File: config.mk
export PLATFORM = ihp-sg13g2
export DESIGN_NAME = bus_drv_fifo_bank_flat
export DESIGN_NICKNAME = d
export VERILOG_FILES = /design/src/rtl/bus_drv_fifo_bank_pkg.sv /design/src/rtl/bus_drv_fifo_bank_if.sv /design/src/rtl/bus_drv_fifo_bank_ch.sv /design/src/rtl/bus_drv_fifo_bank.sv /design/src/flat_wrapper.sv
export SDC_FILE = /design/constraint.sdc
export NUM_CORES = 1
export LEC_CHECK = 0
export BUFFER_PORTS_ARGS = -buffer_cell sg13g2_buf_2
export CAP_MARGIN = 40
export CORE_ASPECT_RATIO = 0.7
export CORE_MARGIN = 20
export CORE_UTILIZATION = 60
export CTS_CLUSTER_SIZE = 5
export DETAILED_ROUTE_END_ITERATION = 6
export PLACE_DENSITY_LB_ADDON = 0.12
export SLEW_MARGIN = 10
export SYNTH_ARGS = -nofsm -noshare
export SYNTH_HDL_FRONTEND = slang
export SYNTH_SLANG_ARGS = --single-unit
File: constraint.sdc
create_clock -name clk -period 1.7 [get_ports clk]
set_input_delay 0.34 -clock clk [delete_from_list [all_inputs] [get_ports clk]]
set_output_delay 0.34 -clock clk [all_outputs]
set_load 0.01 [all_outputs]
File: src/rtl/bus_drv_fifo_bank_pkg.sv
// Shared types and helpers for the bus driver transmit FIFO bank.
package bus_fifo_pkg;

    typedef enum logic {
        DROP_NEW      = 1'b0,
        OVERWRITE_OLD = 1'b1
    } ovf_mode_e;

    // Width of an occupancy counter able to hold 0..depth.
    function automatic int cnt_w(input int depth);
        return $clog2(depth + 1);
    endfunction

endpackage

File: src/rtl/bus_drv_fifo_bank_if.sv
// Agent/bus side signal bundle of the FIFO bank, one lane per driver port.
interface bus_drv_fifo_bank_if
    import bus_fifo_pkg::*;
#(
    parameter int pckg_sz   = 16,
    parameter int deep_fifo = 8,
    parameter int drvrs     = 4
);
    localparam int CW = cnt_w(deep_fifo);

    logic [drvrs-1:0]              flush;
    logic [drvrs-1:0]              wr_en;
    logic [drvrs-1:0][pckg_sz-1:0] wr_data;
    logic [drvrs-1:0]              full;
    logic [drvrs-1:0]              pop;
    logic [drvrs-1:0][pckg_sz-1:0] D_pop;
    logic [drvrs-1:0]              pndng;
    logic [drvrs-1:0][CW-1:0]      count;
    logic [drvrs-1:0]              ovf_err;
    logic [drvrs-1:0]              udf_err;
    logic                          err_clr;

    modport master (
        output flush, wr_en, wr_data, pop, err_clr,
        input  full, D_pop, pndng, count, ovf_err, udf_err
    );

    modport slave (
        input  flush, wr_en, wr_data, pop, err_clr,
        output full, D_pop, pndng, count, ovf_err, udf_err
    );

endinterface

File: src/rtl/bus_drv_fifo_bank_ch.sv
// One FWFT transmit FIFO channel: storage, pointers, occupancy and sticky error flags.
module bus_drv_fifo_ch
    import bus_fifo_pkg::*;
#(
    parameter int        pckg_sz   = 16,
    parameter int        deep_fifo = 8,
    parameter ovf_mode_e OVF_MODE  = DROP_NEW,
    localparam int       CW        = cnt_w(deep_fifo)
) (
    input  logic               clk,
    input  logic               reset,
    input  logic               flush,
    input  logic               wr_en,
    input  logic [pckg_sz-1:0] wr_data,
    input  logic               pop,
    input  logic               err_clr,
    output logic               full,
    output logic               pndng,
    output logic [pckg_sz-1:0] d_pop,
    output logic [CW-1:0]      count,
    output logic               ovf_err,
    output logic               udf_err
);
    localparam int PW = $clog2(deep_fifo);

    logic [pckg_sz-1:0] mem [deep_fifo];
    logic [PW-1:0]      wr_ptr;
    logic [PW-1:0]      rd_ptr;
    logic               empty;
    logic               at_full;
    logic               do_pop;
    logic               do_wr;
    logic               rd_adv;
    logic               ovf_evt;
    logic               udf_evt;

    // Pointer increment with explicit wrap, so depth need not be a power of two.
    function automatic logic [PW-1:0] ptr_inc(input logic [PW-1:0] p);
        return (p == PW'(deep_fifo - 1)) ? '0 : p + 1'b1;
    endfunction

    // Decode this cycle's actions; flush masks all push/pop activity and error events.
    always_comb begin
        empty   = (count == '0);
        at_full = (count == CW'(deep_fifo));
        udf_evt = pop && empty && !flush;
        ovf_evt = wr_en && at_full && !pop && !flush;
        do_pop  = pop && !empty && !flush;
        do_wr   = wr_en && !flush && (!at_full || pop || (OVF_MODE == OVERWRITE_OLD));
        // Overwrite at full drags the read pointer along, dropping the oldest entry.
        rd_adv  = do_pop || (do_wr && at_full && !pop);
    end

    // Storage is deliberately left out of reset.
    always_ff @(posedge clk) begin
        if (do_wr) begin
            mem[wr_ptr] <= wr_data;
        end
    end

    // Pointers, occupancy and sticky flags; a set event beats err_clr.
    always_ff @(posedge clk or negedge reset) begin
        if (!reset) begin
            wr_ptr  <= '0;
            rd_ptr  <= '0;
            count   <= '0;
            ovf_err <= 1'b0;
            udf_err <= 1'b0;
        end else begin
            if (flush) begin
                wr_ptr <= '0;
                rd_ptr <= '0;
                count  <= '0;
            end else begin
                if (do_wr) begin
                    wr_ptr <= ptr_inc(wr_ptr);
                end
                if (rd_adv) begin
                    rd_ptr <= ptr_inc(rd_ptr);
                end
                if (do_wr && !rd_adv) begin
                    count <= count + 1'b1;
                end else if (!do_wr && rd_adv) begin
                    count <= count - 1'b1;
                end
            end
            if (ovf_evt) begin
                ovf_err <= 1'b1;
            end else if (err_clr) begin
                ovf_err <= 1'b0;
            end
            if (udf_evt) begin
                udf_err <= 1'b1;
            end else if (err_clr) begin
                udf_err <= 1'b0;
            end
        end
    end

    // Status and head data derive only from registered state.
    always_comb begin
        full  = at_full;
        pndng = !empty;
        d_pop = empty ? '0 : mem[rd_ptr];
    end

endmodule

File: src/rtl/bus_drv_fifo_bank.sv
// Multi-channel transmit FIFO bank: one independent channel per bus driver port.
module bus_drv_fifo_bank
    import bus_fifo_pkg::*;
#(
    parameter int        pckg_sz   = 16,
    parameter int        deep_fifo = 8,
    parameter int        drvrs     = 4,
    parameter ovf_mode_e OVF_MODE  = DROP_NEW
) (
    input  logic                clk,
    input  logic                reset,
    bus_drv_fifo_bank_if.slave  bus
);

    for (genvar i = 0; i < drvrs; i++) begin : g_ch
        bus_drv_fifo_ch #(
            .pckg_sz   (pckg_sz),
            .deep_fifo (deep_fifo),
            .OVF_MODE  (OVF_MODE)
        ) u_ch (
            .clk     (clk),
            .reset   (reset),
            .flush   (bus.flush[i]),
            .wr_en   (bus.wr_en[i]),
            .wr_data (bus.wr_data[i]),
            .pop     (bus.pop[i]),
            .err_clr (bus.err_clr),
            .full    (bus.full[i]),
            .pndng   (bus.pndng[i]),
            .d_pop   (bus.D_pop[i]),
            .count   (bus.count[i]),
            .ovf_err (bus.ovf_err[i]),
            .udf_err (bus.udf_err[i])
        );
    end

endmodule

File: src/flat_wrapper.sv
// flat-port wrapper written by rule: the top's interface ports become plain ports
module bus_drv_fifo_bank_flat import bus_fifo_pkg::*;
#(
    parameter int        pckg_sz   = 16,
    parameter int        deep_fifo = 8,
    parameter int        drvrs     = 4,
    parameter ovf_mode_e OVF_MODE  = DROP_NEW
)
  (clk, reset, bus_flush, bus_wr_en, bus_wr_data, bus_pop, bus_err_clr, bus_full, bus_D_pop, bus_pndng, bus_count, bus_ovf_err, bus_udf_err);
  bus_drv_fifo_bank_if #(.pckg_sz(pckg_sz), .deep_fifo(deep_fifo), .drvrs(drvrs)) bus_i ();
  input  logic clk;
  input  logic reset;
  input wire logic [$bits(bus_i.flush)-1:0] bus_flush;
  input wire logic [$bits(bus_i.wr_en)-1:0] bus_wr_en;
  input wire logic [$bits(bus_i.wr_data)-1:0] bus_wr_data;
  input wire logic [$bits(bus_i.pop)-1:0] bus_pop;
  input wire logic [$bits(bus_i.err_clr)-1:0] bus_err_clr;
  output wire logic [$bits(bus_i.full)-1:0] bus_full;
  output wire logic [$bits(bus_i.D_pop)-1:0] bus_D_pop;
  output wire logic [$bits(bus_i.pndng)-1:0] bus_pndng;
  output wire logic [$bits(bus_i.count)-1:0] bus_count;
  output wire logic [$bits(bus_i.ovf_err)-1:0] bus_ovf_err;
  output wire logic [$bits(bus_i.udf_err)-1:0] bus_udf_err;
  assign bus_i.flush = bus_flush;
  assign bus_i.wr_en = bus_wr_en;
  assign bus_i.wr_data = bus_wr_data;
  assign bus_i.pop = bus_pop;
  assign bus_i.err_clr = bus_err_clr;
  assign bus_full = bus_i.full;
  assign bus_D_pop = bus_i.D_pop;
  assign bus_pndng = bus_i.pndng;
  assign bus_count = bus_i.count;
  assign bus_ovf_err = bus_i.ovf_err;
  assign bus_udf_err = bus_i.udf_err;
  bus_drv_fifo_bank #(.pckg_sz(pckg_sz), .deep_fifo(deep_fifo), .drvrs(drvrs), .OVF_MODE(OVF_MODE)) u_core (.clk(clk), .reset(reset), .bus(bus_i));
endmodule
After elaboration in Yosys (flattened, before gate mapping) --
Memories as Yosys holds them, arrays and structs flattened. Index checks and enable logic that the tools add are counted.
Cells by class: add/sub/neg operators 16, equality and inequality tests 12, multiplexer cells 57, reductions and logical operators 108
Operators by type and width (count):
- two-way mux 3 bit | 24
- two-way mux 16 bit | 4
- logical AND 1 bit | 52
- two-way mux 4 bit | 12
- nonzero test 2 bit | 16
- adder 3 x 1 -> 3 bit, second input constant | 8
- equality test 3 bit, second input constant | 8
- logical NOT 1 bit | 24
- two-way mux 1 bit | 17
- adder 4 x 1 -> 4 bit, second input constant | 4
- equality test 4 bit, second input constant | 4
- logical NOT 4 bit | 4
- subtractor 4 x 1 -> 4 bit, second input constant | 4
- nonzero test 3 bit | 4
- logical OR 1 bit | 8
Word-level totals: register bits 48, memory bits (writable) 512, input bits 79, logic and storage cells 217, memories 4
Memory list:
- u_core.g_ch[0].u_ch.mem | words 8, width 16, rd ports 1, clocked after Yosys merged registers in 0, wr ports 1, line bus_drv_fifo_bank_ch.sv:26 | logic [pckg_sz-1:0] mem [deep_fifo];
- u_core.g_ch[1].u_ch.mem | words 8, width 16, rd ports 1, clocked after Yosys merged registers in 0, wr ports 1, line bus_drv_fifo_bank_ch.sv:26
- u_core.g_ch[2].u_ch.mem | words 8, width 16, rd ports 1, clocked after Yosys merged registers in 0, wr ports 1, line bus_drv_fifo_bank_ch.sv:26
- u_core.g_ch[3].u_ch.mem | words 8, width 16, rd ports 1, clocked after Yosys merged registers in 0, wr ports 1, line bus_drv_fifo_bank_ch.sv:26

Depth between registers and ports, before layout --
Gate-level depths: netlist (run 1).
word-level depth 11, gate-level depth with buffers 10, depth with buffers taken out 6

By module --
Synthesis (run 1) repeated with hierarchy kept, for this count alone.
Unflattened totals: cells, all modules 2066, area, all modules 50246.1 sq um
By module, submodules not included:
- bus_drv_fifo_ch at u_core.g_ch[2].u_ch ... | instances 2, cells each 502, area an instance 12519.4 sq um, sequential area each 6858.4 sq um
- bus_drv_fifo_ch at u_core.g_ch[1].u_ch | instances 1, cells each 599, area an instance 12815.6 sq um, sequential area each 6858.4 sq um
- bus_drv_fifo_ch at u_core.g_ch[0].u_ch | instances 1, cells each 463, area an instance 12391.7 sq um, sequential area each 6858.4 sq um

Worst setup path before layout (run 1) --
Ideal clock, no wire load.
path kind input -> register, start point input bus_pop[1], end point memory u_core.g_ch[1].u_ch.mem[4][10], library setup time 122 ps, data arrival time 1251 ps, data required time 1578 ps, setup slack 327 ps, stages on the path 9, buffers on the path 5, cells stage by stage buf_2 -> or4_1 -> buf_2 -> and3_2 -> buf_4 -> nand3_1 -> buf_4 -> buf_8 -> mux2_1
Between the ends: cells in the longest elaborated chain, start to end 4
Ends and longest elaborated chain:
- from (decl) | line flat_wrapper.sv:16 | input wire logic [$bits(bus_i.pop)-1:0] bus_pop;
- logical OR 1 bit | line bus_drv_fifo_bank_ch.sv:49 | do_wr = wr_en && !flush && (!at_full || pop || (OVF_MODE == OVERWRITE_OLD));
- logical AND 1 bit | line bus_drv_fifo_bank_ch.sv:49
- two-way mux 1 bit | line bus_drv_fifo_bank_ch.sv:56 | if (do_wr) begin
- two-way mux 1 bit (implied by the code) | line bus_drv_fifo_bank_ch.sv:57 | mem[wr_ptr] <= wr_data;
- to (decl) | line bus_drv_fifo_bank_ch.sv:26
Every way passes these cells.

Worst setup path after layout (run 1) --
start point register u_core.g_ch[2].u_ch.rd_ptr[2], end point output bus_D_pop[38]
Between the ends: cells in the longest elaborated chain, start to end 2
Ends and longest elaborated chain:
- from (decl) | line bus_drv_fifo_bank_ch.sv:28 | logic [PW-1:0] rd_ptr;
- from (signal assigned) | line bus_drv_fifo_bank_ch.sv:79 | rd_ptr <= ptr_inc(rd_ptr);
- memory (8 x 16 bit)
- two-way mux 16 bit | line bus_drv_fifo_bank_ch.sv:104 | d_pop = empty ? '0 : mem[rd_ptr];
- to (decl) | line flat_wrapper.sv:19 | output wire logic [$bits(bus_i.D_pop)-1:0] bus_D_pop;
Every way passes these cells.

==> flow_summary_export.csv, run 1 <==
group,metric,value,unit
floorplan,num_tap_cells,0,
floorplan,ios,175,
power_and_ir_drop,powerDensity,765,mW/mm²
synthesis,yosys.area.top_type_share,0.552,
sta,slew_viol_final,0,
worst_setup_path,arrival,1.28,ns
sta,relSlewSlack,0.812,
global_routing,grt_pass1_wl,133000,µm
run,cap_violations,0,
detailed_routing,initialDrtViolationCount,680,
clock_tree,cts_root_buffer,"buf_16",
worst_setup_path,critPathLaunch,"u_core.g_ch[2].u_ch.rd_ptr[2]$_DFFE_PN0P_",
floorplan,row_count,62,
sta,drv_fanout,1,
worst_setup_path,crit_path_start_kind,"flip-flop",
detailed_routing,num_vias,16505,
detailed_routing,antenna_left,0,
global_routing,global_route.overflow_total,0,
worst_setup_path,critPathBufInv,3,
cells_and_area,areaGrowthSynthToFinish,21.9,%
global_routing,track_usage,0.102,
clock_tree,tritoncts,"done",
detailed_routing,viasPerCell,5.95,
floorplan,die_x,384,µm
synthesis,yosysTopAreaCell,"dfrbpq_1",
detailed_routing,wl_per_cell,31.0,µm
sta,setup_viol,0,
worst_setup_path,crit_fanout,7,
placed_design,dp_hpwl,62300,µm
worst_setup_path,crit_slowest_cell,"dfrbpq_2",
floorplan,die-height,281,µm
global_routing,grt_util_metal4,0.000386,
global_routing,grt_max_degree,17,
synthesis,synth_cell_types,41,
detailed_routing,post-route-drc-count,0,
floorplan,dieArea,0.108,mm²
outcome,violations,"max-fanout violations",
cells_and_area,finish.utilization,0.752,
synthesis,synthTopCellsByArea,"dfrbpq_1 (55%), mux2_1 (19%), mux4_1 (9.8%)",
sta,tightest_slew,0.471,ns
worst_setup_path,crit_type,"flip-flop to primary output",
sta,layout_min_cycle_time,1.62,ns
worst_setup_path,worstPathRequired,1.36,ns
synthesis,synthCells,1984,
synthesis,synth_area,0.0497,mm²
clock_tree,cts.sinks,560,
global_routing,grtUsagemetal3,0.170,
clock_tree,htreeDepth,4,
power_and_ir_drop,p_leak,1780,nW
global_routing,metal2_usage,0.244,
clock_tree,clk_pin_slew_worst_paths,0.02,ns
placed_design,port_buffers,174,
sta,max_freq,0.616,GHz
sta,hold_viol,0,
synthesis,yosys_register_bits,560,
outcome,outcome,"finished, violations left",
detailed_routing,drt_wl_total,85900,µm
synthesis,yosysWarnings,1,
worst_setup_path,worstSetupEndpointType,"primary output",
global_routing,grt_pass1_vias,18243,
worst_setup_path,max_stage_delay,0.24,ns
power_and_ir_drop,ir_drop,0.0241,V
sta,min_period_over_period,0.955,
sta,whs,0.166,ns
synthesis,synth_top_flop_cell,"dfrbpq_1",
clock_tree,cts_buffer_depth,3,
placed_design,gp_congestion,0.484,
synthesis,syn_area_per_cell,25.1,µm²
cells_and_area,drive_above_1_share,0.172,
floorplan,initial_utilization,0.617,
global_routing,top_usage_layer,"Metal2",
min_path,hold_class,"input port to flip-flop",
synthesis,synth_most_common_cell,"dfrbpq_1",
worst_setup_path,r2r-start,"u_core.g_ch[0].u_ch.count[1]$_DFFE_PN0P_",
placed_design,dp.cells,2628,
min_path,hp-start,"bus_err_clr",
clock_tree,clkLatencyLatePin,0.33,ns
sta,fin_skew,0.00748,ns
worst_setup_path,critical_path.cell_chain,"buf_8, buf_16, mux4_1, nand2b_1, a21oi_1, buf_2",
floorplan,coreArea,0.0805,mm²
sta,setup_tns,0,ns
cells_and_area,instances_no_fill,2776,
synthesis,synthTopCellsByCount,"dfrbpq_1 (560), mux2_1 (517), buf_1 (145), mux4_1 (128), nand2_1 (88)",
clock_tree,holdBufCountCts,0,
clock_tree,numCtsBuffers,129,
cells_and_area,layout.nets,2857,
synthesis,synth_seq_area_share,0.552,
worst_setup_path,cp_top_family,"buffers and inverters",
sta,rsz0062_at_grt,"true",
global_routing,antenna_found_initial,0,
detailed_routing,firstDrtPassIters,5,
cells_and_area,antenna_cells,0,
area by class of cell:
type | count | area (µm²)
repair buffers | 410 | 4340
clock buffers | 129 | 5850
multi-input cells | 1137 | 19000
fillers | 2971 | 20000
flip-flops and latches | 560 | 27500
inverters | 28 | 161
tie cells | 512 | 3720
worst paths after layout:
check,slack (ns),cells after the start,endpoint
min in group asynchronous,0.31,1,u_core.g_ch[1].u_ch.ovf_err$_DFFE_PN0P_
hold / removal,0.17,2,u_core.g_ch[0].u_ch.udf_err$_DFFE_PN0P_
setup / recovery,0.08,6,bus_D_pop[38]
hold reg to reg,0.29,2,u_core.g_ch[0].u_ch.udf_err$_DFFE_PN0P_
setup reg to reg,0.12,8,u_core.g_ch[0].u_ch.mem[1][2]$_DFFE_PP_
max in group asynchronous,0.94,3,u_core.g_ch[0].u_ch.rd_ptr[2]$_DFFE_PN0P_
repair_timing:
action,CTS,global route
endpoints found under the setup margin,64,62
pin swaps,1,4
cloned,0,0
resized for setup,50,40
setup buffers,14,5
where the power goes:
| group | switching [W] | internal (W) |
|---|---|---|
| sequential | 0.00113 | 0.0217 |
| combinational | 0.00366 | 0.00433 |
| clock | 0.00453 | 0.0110 |
layout by cell type, fill, tap and decap left out, types with 11 or more instances in the layout:
master	n
mux4_1	128
o21ai_1	27
buf_16	133
nand4_1	11
nand3_1	16
nor3_1	20
buf_2	226
mux2_1	517
buf_8	36
dfrbpq_1	550
buf_1	114
a21oi_2	14
nor2_1	52
xor2_1	19
buf_4	30
nand2_1	87
nor2b_1	11
xnor2_1	15
inv_1	23
a21oi_1	66
tiehi	512
nand2b_1	80
metal layers:
layer   vias to the layer above  routed length (µm)
Metal4                        2                1100
Metal3                      215               38400
Metal1                     8685                   -
Metal2                     7603               46400
Metal5                        -                  12
cells by family after synthesis:
kind of cell              synth area share
buffers and inverters               0.0666
other                             0.000146
and+or+nand+nor                     0.0597
xor gates and xnor gates           0.00993
DFF                                  0.552
muxes                                0.287
AOI/OAI and AO/OA                   0.0249
registers in the layout, summed over array words and instances, names as in the netlist:
name and flops:
u_core.g_ch.u_ch.rd_ptr 12, u_core.g_ch.u_ch.ovf_err 4, u_core.g_ch.u_ch.wr_ptr 12, u_core.g_ch.u_ch.count 16, u_core.g_ch.u_ch.udf_err 4, u_core.g_ch.u_ch.mem 512
metrics by stage:
stage	total power, W	cell area (µm²)	setup WS [ns]
after floorplan	0.0281	53400	0.327
after global placement	0.0303	54100	0.0407
after detailed placement	0.0306	54100	0.0303
after CTS	0.0464	60300	-0.0225
after global routing	0.0479	60600	-0.0283
final	0.0464	60600	0.0768
No activity file was read; power rests on OpenSTA's default activity.
==> run 2: changes to the inputs <==
--- a/config.mk
+++ b/config.mk
@@ -7,12 +7,14 @@
 export LEC_CHECK = 0
 export BUFFER_PORTS_ARGS = -buffer_cell sg13g2_buf_2
 export CAP_MARGIN = 40
+export CELL_PAD_IN_SITES_DETAIL_PLACEMENT = 0
+export CELL_PAD_IN_SITES_GLOBAL_PLACEMENT = 1
 export CORE_ASPECT_RATIO = 0.7
 export CORE_MARGIN = 20
-export CORE_UTILIZATION = 60
+export CORE_UTILIZATION = 52
 export CTS_CLUSTER_SIZE = 5
 export DETAILED_ROUTE_END_ITERATION = 6
-export PLACE_DENSITY_LB_ADDON = 0.12
+export PLACE_DENSITY_LB_ADDON = 0.1
 export SLEW_MARGIN = 10
 export SYNTH_ARGS = -nofsm -noshare
 export SYNTH_HDL_FRONTEND = slang
==> run 2 against run 1 <==
- the flow still finishes with violations (max-fanout violations)
- fmax rose by 0.55%
- clock power hardly changed
- clock skew increased by 0.0014 ns
- flip-flop and latch count is the same
- cell count about the same
- total power grew 0.78%
- wire length up 2.5%
- sequential power about the same
- worst setup slack better by 0.0088 ns
- via count is 0.84% lower
- critical path depth unchanged
==> flow_summary_export.csv, run 2 (synthesis results as in run 1) <==
group,metric,value,unit
cells_and_area,layout.nets,2858,
cells_and_area,top_register,"u_core.g_ch.u_ch.mem",
placed_design,port_buffers,174,
cells_and_area,finish.utilization,0.649,
cells_and_area,reg.largest.list,"u_core.g_ch.u_ch.mem (512), u_core.g_ch.u_ch.count (16)",
clock_tree,clkLatencyLatePin,0.34,ns
clock_tree,cts.sinks,560,
global_routing,grt_pass1_vias,18330,
floorplan,ios,175,
cells_and_area,final_common_cell,"dfrbpq_1",
sta,max_freq,0.619,GHz
global_routing,track_usage,0.0927,
sta,slew_viol_final,0,
cells_and_area,final_area,0.0606,mm²
power_and_ir_drop,p_comb_frac,0.176,
worst_setup_path,worstSetupEndpointType,"primary output",
detailed_routing,drt_wl_total,88100,µm
sta,tightest_slew,0.359,ns
placed_design,gp_congestion,0.483,
power_and_ir_drop,seqPwrFrac,0.490,
worst_setup_path,worstPathRequired,1.36,ns
power_and_ir_drop,p_sw_frac,0.202,
power_and_ir_drop,powerDensity,771,mW/mm²
outcome,outcome,"finished, violations left",
global_routing,global_route.overflow_total,0,
sta,rsz0062_at_grt,"true",
power_and_ir_drop,p_leak,2550,nW
outcome,violations,"max-fanout violations",
clock_tree,cts_root_buffer,"buf_16",
run,cap_violations,0,
sta,setup_viol,0,
clock_tree,cts_buffer_depth,3,
worst_setup_path,crit_fanout,8,
sta,drv_fanout,1,
worst_setup_path,crit_slowest_cell,"mux4_1",
worst_setup_path,arrival,1.27,ns
detailed_routing,num_vias,16366,
floorplan,die_x,410,µm
floorplan,num_tap_cells,0,
sta,hold_viol,0,
worst_setup_path,critical_path.cell_chain,"buf_8, buf_16, mux4_1, nand2b_1, a21oi_2, buf_2",
cells_and_area,antenna_cells,0,
clock_tree,tritoncts,"done",
floorplan,dieArea,0.122,mm²
sta,min_period_over_period,0.950,
cells_and_area,largest_reg_flops,512,
placed_design,place_ws,0.0606,ns
clock_tree,numCtsBuffers,129,
placed_design,placed_area,0.0541,mm²
floorplan,initial_utilization,0.532,
sta,layout_min_cycle_time,1.61,ns
global_routing,grt_pass1_wl,134000,µm
power_and_ir_drop,clkPwrFrac,0.333,
clock_tree,clk_pin_slew_worst_paths,0.02,ns
clock_tree,htreeDepth,4,
min_path,hold_class,"input port to flip-flop",
detailed_routing,viasPerCell,5.89,
sta,relSlewSlack,0.857,
detailed_routing,firstDrtPassIters,4,
detailed_routing,antenna_left,0,
power_and_ir_drop,p_int,0.0373,W
floorplan,row_count,67,
placed_design,dp_hpwl,65400,µm
global_routing,grt_max_degree,17,
power_and_ir_drop,power.switching,0.00945,W
detailed_routing,post-route-drc-count,0,
global_routing,antenna_found_initial,0,
sta,fin_skew,0.00886,ns
cells_and_area,fillers,4175,
cells_and_area,final_cell_mix,"dfrbpq_1 (546), mux2_1 (517), tiehi (512), buf_2 (224), buf_16 (133)",
floorplan,die-height,299,µm
sta,worst_slack,0.0857,ns
power_and_ir_drop,ir_drop,0.0146,V
cells_and_area,drive_above_1_share,0.174,
worst_setup_path,max_stage_delay,0.23,ns
worst_setup_path,crit_path_start_kind,"flip-flop",
floorplan,coreArea,0.0935,mm²
detailed_routing,wl_per_cell,31.7,µm
cells_and_area,areaGrowthSynthToFinish,22.0,%
worst_setup_path,crit_type,"flip-flop to primary output",
detailed_routing,initialDrtViolationCount,551,
run 2: cell types whose count changed in the layout (fill, tap and decap cells not counted), sizes merged:
cell | before | now
buf | 539 | 540
run 2: layer usage:
layer,part of all wire,wire length [µm],GRT usage
Metal2,0.52,46200,0.211
Metal3,0.47,41300,0.163
Metal4,0.0059,520,0
Metal5,0.00016,14,0
run 2: worst paths after layout:
check	slack, ns	cells after the start	endpoint	from
max in group asynchronous	0.96	3	u_core.g_ch[2].u_ch.wr_ptr[2]$_DFFE_PN0P_	reset
min	0.15	2	u_core.g_ch[0].u_ch.udf_err$_DFFE_PN0P_	bus_err_clr
max reg2reg	0.20	6	u_core.g_ch[3].u_ch.mem[6][6]$_DFFE_PP_	u_core.g_ch[3].u_ch.count[1]$_DFFE_PN0P_
max	0.09	6	bus_D_pop[27]	u_core.g_ch[1].u_ch.rd_ptr[2]$_DFFE_PN0P_
min reg2reg	0.29	2	u_core.g_ch[0].u_ch.ovf_err$_DFFE_PN0P_	u_core.g_ch[0].u_ch.ovf_err$_DFFE_PN0P_
min in group asynchronous	0.29	1	u_core.g_ch[0].u_ch.count[3]$_DFFE_PN0P_	reset
run 2: critical path, delay by kind of cell (launching register included):
family,cells,cell delay (ns)
AND/OR/NAND/NOR,1,0.09
AO/OA/AOI/OAI,1,0.10
flip-flops,1,0.21
buffers and inverters,3,0.30
multiplexers,1,0.23
run 2: power by group through the flow:
stage / logic (W) / registers, W / clock network (W)
after global routing: 0.00897 / 0.0231 / 0.0162
after floorplan: 0.00566 / 0.0225 / 0
after detailed placement: 0.00790 / 0.0230 / 0
after global placement: 0.00781 / 0.0230 / 0
final: 0.00824 / 0.0229 / 0.0156
after CTS: 0.00813 / 0.0229 / 0.0157
run 2: area by class of cell:
cell class              instances  area [µm²]  area share
flip-flops and latches        560       27500       0.453
multi-input cells            1137       19100       0.315
clock buffers                 129        5850      0.0965
repair buffers                411        4330      0.0715
tie cells                     512        3720      0.0613
inverters                      28         161     0.00266
run 2: timing repair:
item                       CTS  global route
gates resized for setup     34            49
setup buffers                7            12
hold buffers                 0             0
hold endpoints to repair     0             0
pin swaps                    1             3
setup endpoints to repair   67            53
run 2: stage by stage:
| stage | hold WS [ns] | instances | total power (W) | TNS, ns |
|---|---|---|---|---|
| after floorplan | 0.266 | 2495 | 0.0281 | 0 |
| after global placement | 0.280 | 2629 | 0.0308 | 0 |
| after detailed placement | 0.282 | 2629 | 0.0309 | 0 |
| after CTS | 0.0924 | 2765 | 0.0467 | -0.0158 |
| after global routing | 0.0871 | 2777 | 0.0483 | -0.0918 |
| final | 0.153 | 2777 | 0.0467 | 0 |
==> run 3: changes to the inputs <==
--- a/config.mk
+++ b/config.mk
@@ -15,6 +15,7 @@
 export CTS_CLUSTER_SIZE = 5
 export DETAILED_ROUTE_END_ITERATION = 6
 export PLACE_DENSITY_LB_ADDON = 0.1
+export RECOVER_POWER = 25
 export SLEW_MARGIN = 10
 export SYNTH_ARGS = -nofsm -noshare
 export SYNTH_HDL_FRONTEND = slang
==> run 3 against run 2 <==
- the run still ends with max-fanout violations unresolved
- combinational power is 0.7% lower
- fmax is 0.12% lower
- cell count stayed put
- utilization down 0.15 points
- flip-flop and latch count stayed put
- final area is 0.22% lower
- total power decreased by 0.14%
- die area unchanged
- clock skew barely moved
- first-iteration DRC count rose by 2.4%
- global-route usage unchanged
- count of clock-buffer cells in the layout stayed put
- largest cell class unchanged
- largest power group unchanged
==> flow_summary_export.csv, run 3 (synthesis results as in run 1) <==
group,metric,value,unit
min_path,min_path_cells,2,
detailed_routing,antenna_left,0,
cells_and_area,final_common_cell,"dfrbpq_1",
min_path,holdPathEnd,"u_core.g_ch[0].u_ch.udf_err$_DFFE_PN0P_",
clock_tree,clkLatencyLatePin,0.34,ns
worst_setup_path,crit_type,"flip-flop to primary output",
worst_setup_path,crit_slowest_cell,"mux4_1",
clock_tree,htreeDepth,4,
floorplan,num_tap_cells,0,
placed_design,port_buffers,174,
detailed_routing,firstDrtPassIters,4,
cells_and_area,areaGrowthSynthToFinish,21.7,%
worst_setup_path,worstSetupEndpointType,"primary output",
detailed_routing,wl_per_cell,31.7,µm
clock_tree,holdBufCountCts,0,
global_routing,global_route.overflow_total,0,
floorplan,die-height,299,µm
run,cap_violations,0,
cells_and_area,drive_above_1_share,0.158,
sta,slew_viol_final,0,
clock_tree,cts_buffer_depth,3,
global_routing,antenna_found_initial,0,
power_and_ir_drop,powerDensity,771,mW/mm²
worst_setup_path,max_stage_delay,0.23,ns
min_path,hp-start,"bus_err_clr",
cells_and_area,reg.largest.list,"u_core.g_ch.u_ch.mem (512), u_core.g_ch.u_ch.count (16)",
sta,relSlewSlack,0.849,
sta,rsz0062_at_grt,"true",
worst_setup_path,arrival,1.28,ns
cells_and_area,finish.utilization,0.647,
floorplan,dieArea,0.122,mm²
detailed_routing,post-route-drc-count,0,
floorplan,coreArea,0.0935,mm²
outcome,violations,"max-fanout violations",
sta,hold_viol,0,
floorplan,initial_utilization,0.532,
detailed_routing,viasPerCell,5.89,
global_routing,grt_pass1_vias,18330,
worst_setup_path,worstPathRequired,1.36,ns
clock_tree,cts_root_buffer,"buf_16",
sta,drv_fanout,1,
clock_tree,tritoncts,"done",
power_and_ir_drop,ir_drop,0.0146,V
placed_design,dp_hpwl,65400,µm
worst_setup_path,r2r-end,"u_core.g_ch[2].u_ch.mem[5][14]$_DFFE_PP_",
detailed_routing,initialDrtViolationCount,564,
clock_tree,clk_pin_slew_worst_paths,0.02,ns
detailed_routing,drt_wl_total,88100,µm
detailed_routing,num_vias,16351,
cells_and_area,largest_reg_flops,512,
outcome,outcome,"finished, violations left",
power_and_ir_drop,total_power,0.0467,W
global_routing,grt_pass1_wl,134000,µm
sta,fin_skew,0.00853,ns
global_routing,track_usage,0.0927,
cells_and_area,layout.nets,2858,
global_routing,grt_max_degree,17,
cells_and_area,final_area,0.0605,mm²
worst_setup_path,crit_path_start_kind,"flip-flop",
min_path,hold_class,"input port to flip-flop",
sta,setup_tns,0,ns
sta,tightest_slew,0.379,ns
worst_setup_path,r2r_slack,0.11,ns
worst_setup_path,critical_path.cell_chain,"buf_8, buf_16, mux4_1, nand2b_1, a21oi_2, buf_2",
placed_design,gp_congestion,0.483,
sta,min_period_over_period,0.951,
sta,setup_viol,0,
placed_design,placed_area,0.0541,mm²
clock_tree,numCtsBuffers,129,
cells_and_area,antenna_cells,0,
floorplan,ios,175,
worst_setup_path,crit_fanout,8,
power_and_ir_drop,p_leak,2550,nW
clock_tree,cts.sinks,560,
sta,layout_min_cycle_time,1.62,ns
floorplan,row_count,67,
cells_and_area,top_register,"u_core.g_ch.u_ch.mem",
cells_and_area,final_cell_mix,"dfrbpq_1 (547), mux2_1 (517), tiehi (512), buf_2 (194), buf_1 (158)",
floorplan,die_x,410,µm
worst_setup_path,r2r_cells,7,
sta,max_freq,0.619,GHz
worst_setup_path,r2r-start,"u_core.g_ch[2].u_ch.count[3]$_DFFE_PN0P_",
[run 3: how the worst max path moves through the flow]
| stage | startpoint | endpoint | slack, ns | depth (start not counted) |
|---|---|---|---|---|
| floorplan | bus_pop[1] | u_core.g_ch[1].u_ch.mem[4][10]$_DFFE_PP_ | 0.33 | 9 |
| global placement | u_core.g_ch[3].u_ch.count[0]$_DFFE_PN0P_ | bus_D_pop[52] | 0.08 | 5 |
| detailed placement | bus_wr_en[0] | u_core.g_ch[0].u_ch.mem[0][14]$_DFFE_PP_ | 0.06 | 6 |
| CTS | u_core.g_ch[0].u_ch.rd_ptr[2]$_DFFE_PN0P_ | bus_D_pop[5] | -0.01 | 6 |
| global route | u_core.g_ch[1].u_ch.rd_ptr[2]$_DFFE_PN0P_ | bus_D_pop[29] | -0.03 | 6 |
| finish | u_core.g_ch[1].u_ch.rd_ptr[2]$_DFFE_PN0P_ | bus_D_pop[27] | 0.08 | 6 |
[run 3: layer usage]
metal | vias to the layer above | wire, µm | part of all wire | track usage
Metal1 | 8677 | - | - | -
Metal2 | 7540 | 46100 | 0.52 | 0.211
Metal4 | 2 | 604 | 0.0069 | 0
Metal3 | 132 | 41300 | 0.47 | 0.163
Metal5 | - | 2 | 0.000023 | 0
[run 3: cell type report]
type	count	area, µm²
clock buffer	129	5850
fill	4196	33000
multi-input combinational	1137	19100
tie	512	3720
inverter	28	158
sequential	560	27500
timing repair buffer	411	4260
[run 3: repair_timing]
action                                  CTS  global route
resized for setup                        34            49
endpoints found under the setup margin   67            53
pin swaps                                 1             3
setup buffers                             7            12
[run 3: stage by stage]
step                      instances  setup slack [ns]  hold slack [ns]
after floorplan                2495             0.327            0.266
after global placement         2629            0.0788            0.280
after detailed placement       2629            0.0606            0.282
after CTS                      2765           -0.0103           0.0924
after global routing           2777           -0.0334           0.0871
final                          2777            0.0837            0.152
[run 3: power breakdown]
part	switching [W]	total (W)	internal, W
clock network	0.00460	0.0156	0.0110
logic	0.00366	0.00818	0.00452
registers	0.00116	0.0229	0.0217
total	0.00943	0.0467	0.0372
[run 3: worst max-delay path: cells and delay by family (launching register included)]
family,cells,cell delay [ns]
simple gates,1,0.09
buf+inv,3,0.30
flops,1,0.21
mux,1,0.23
compound gates,1,0.10
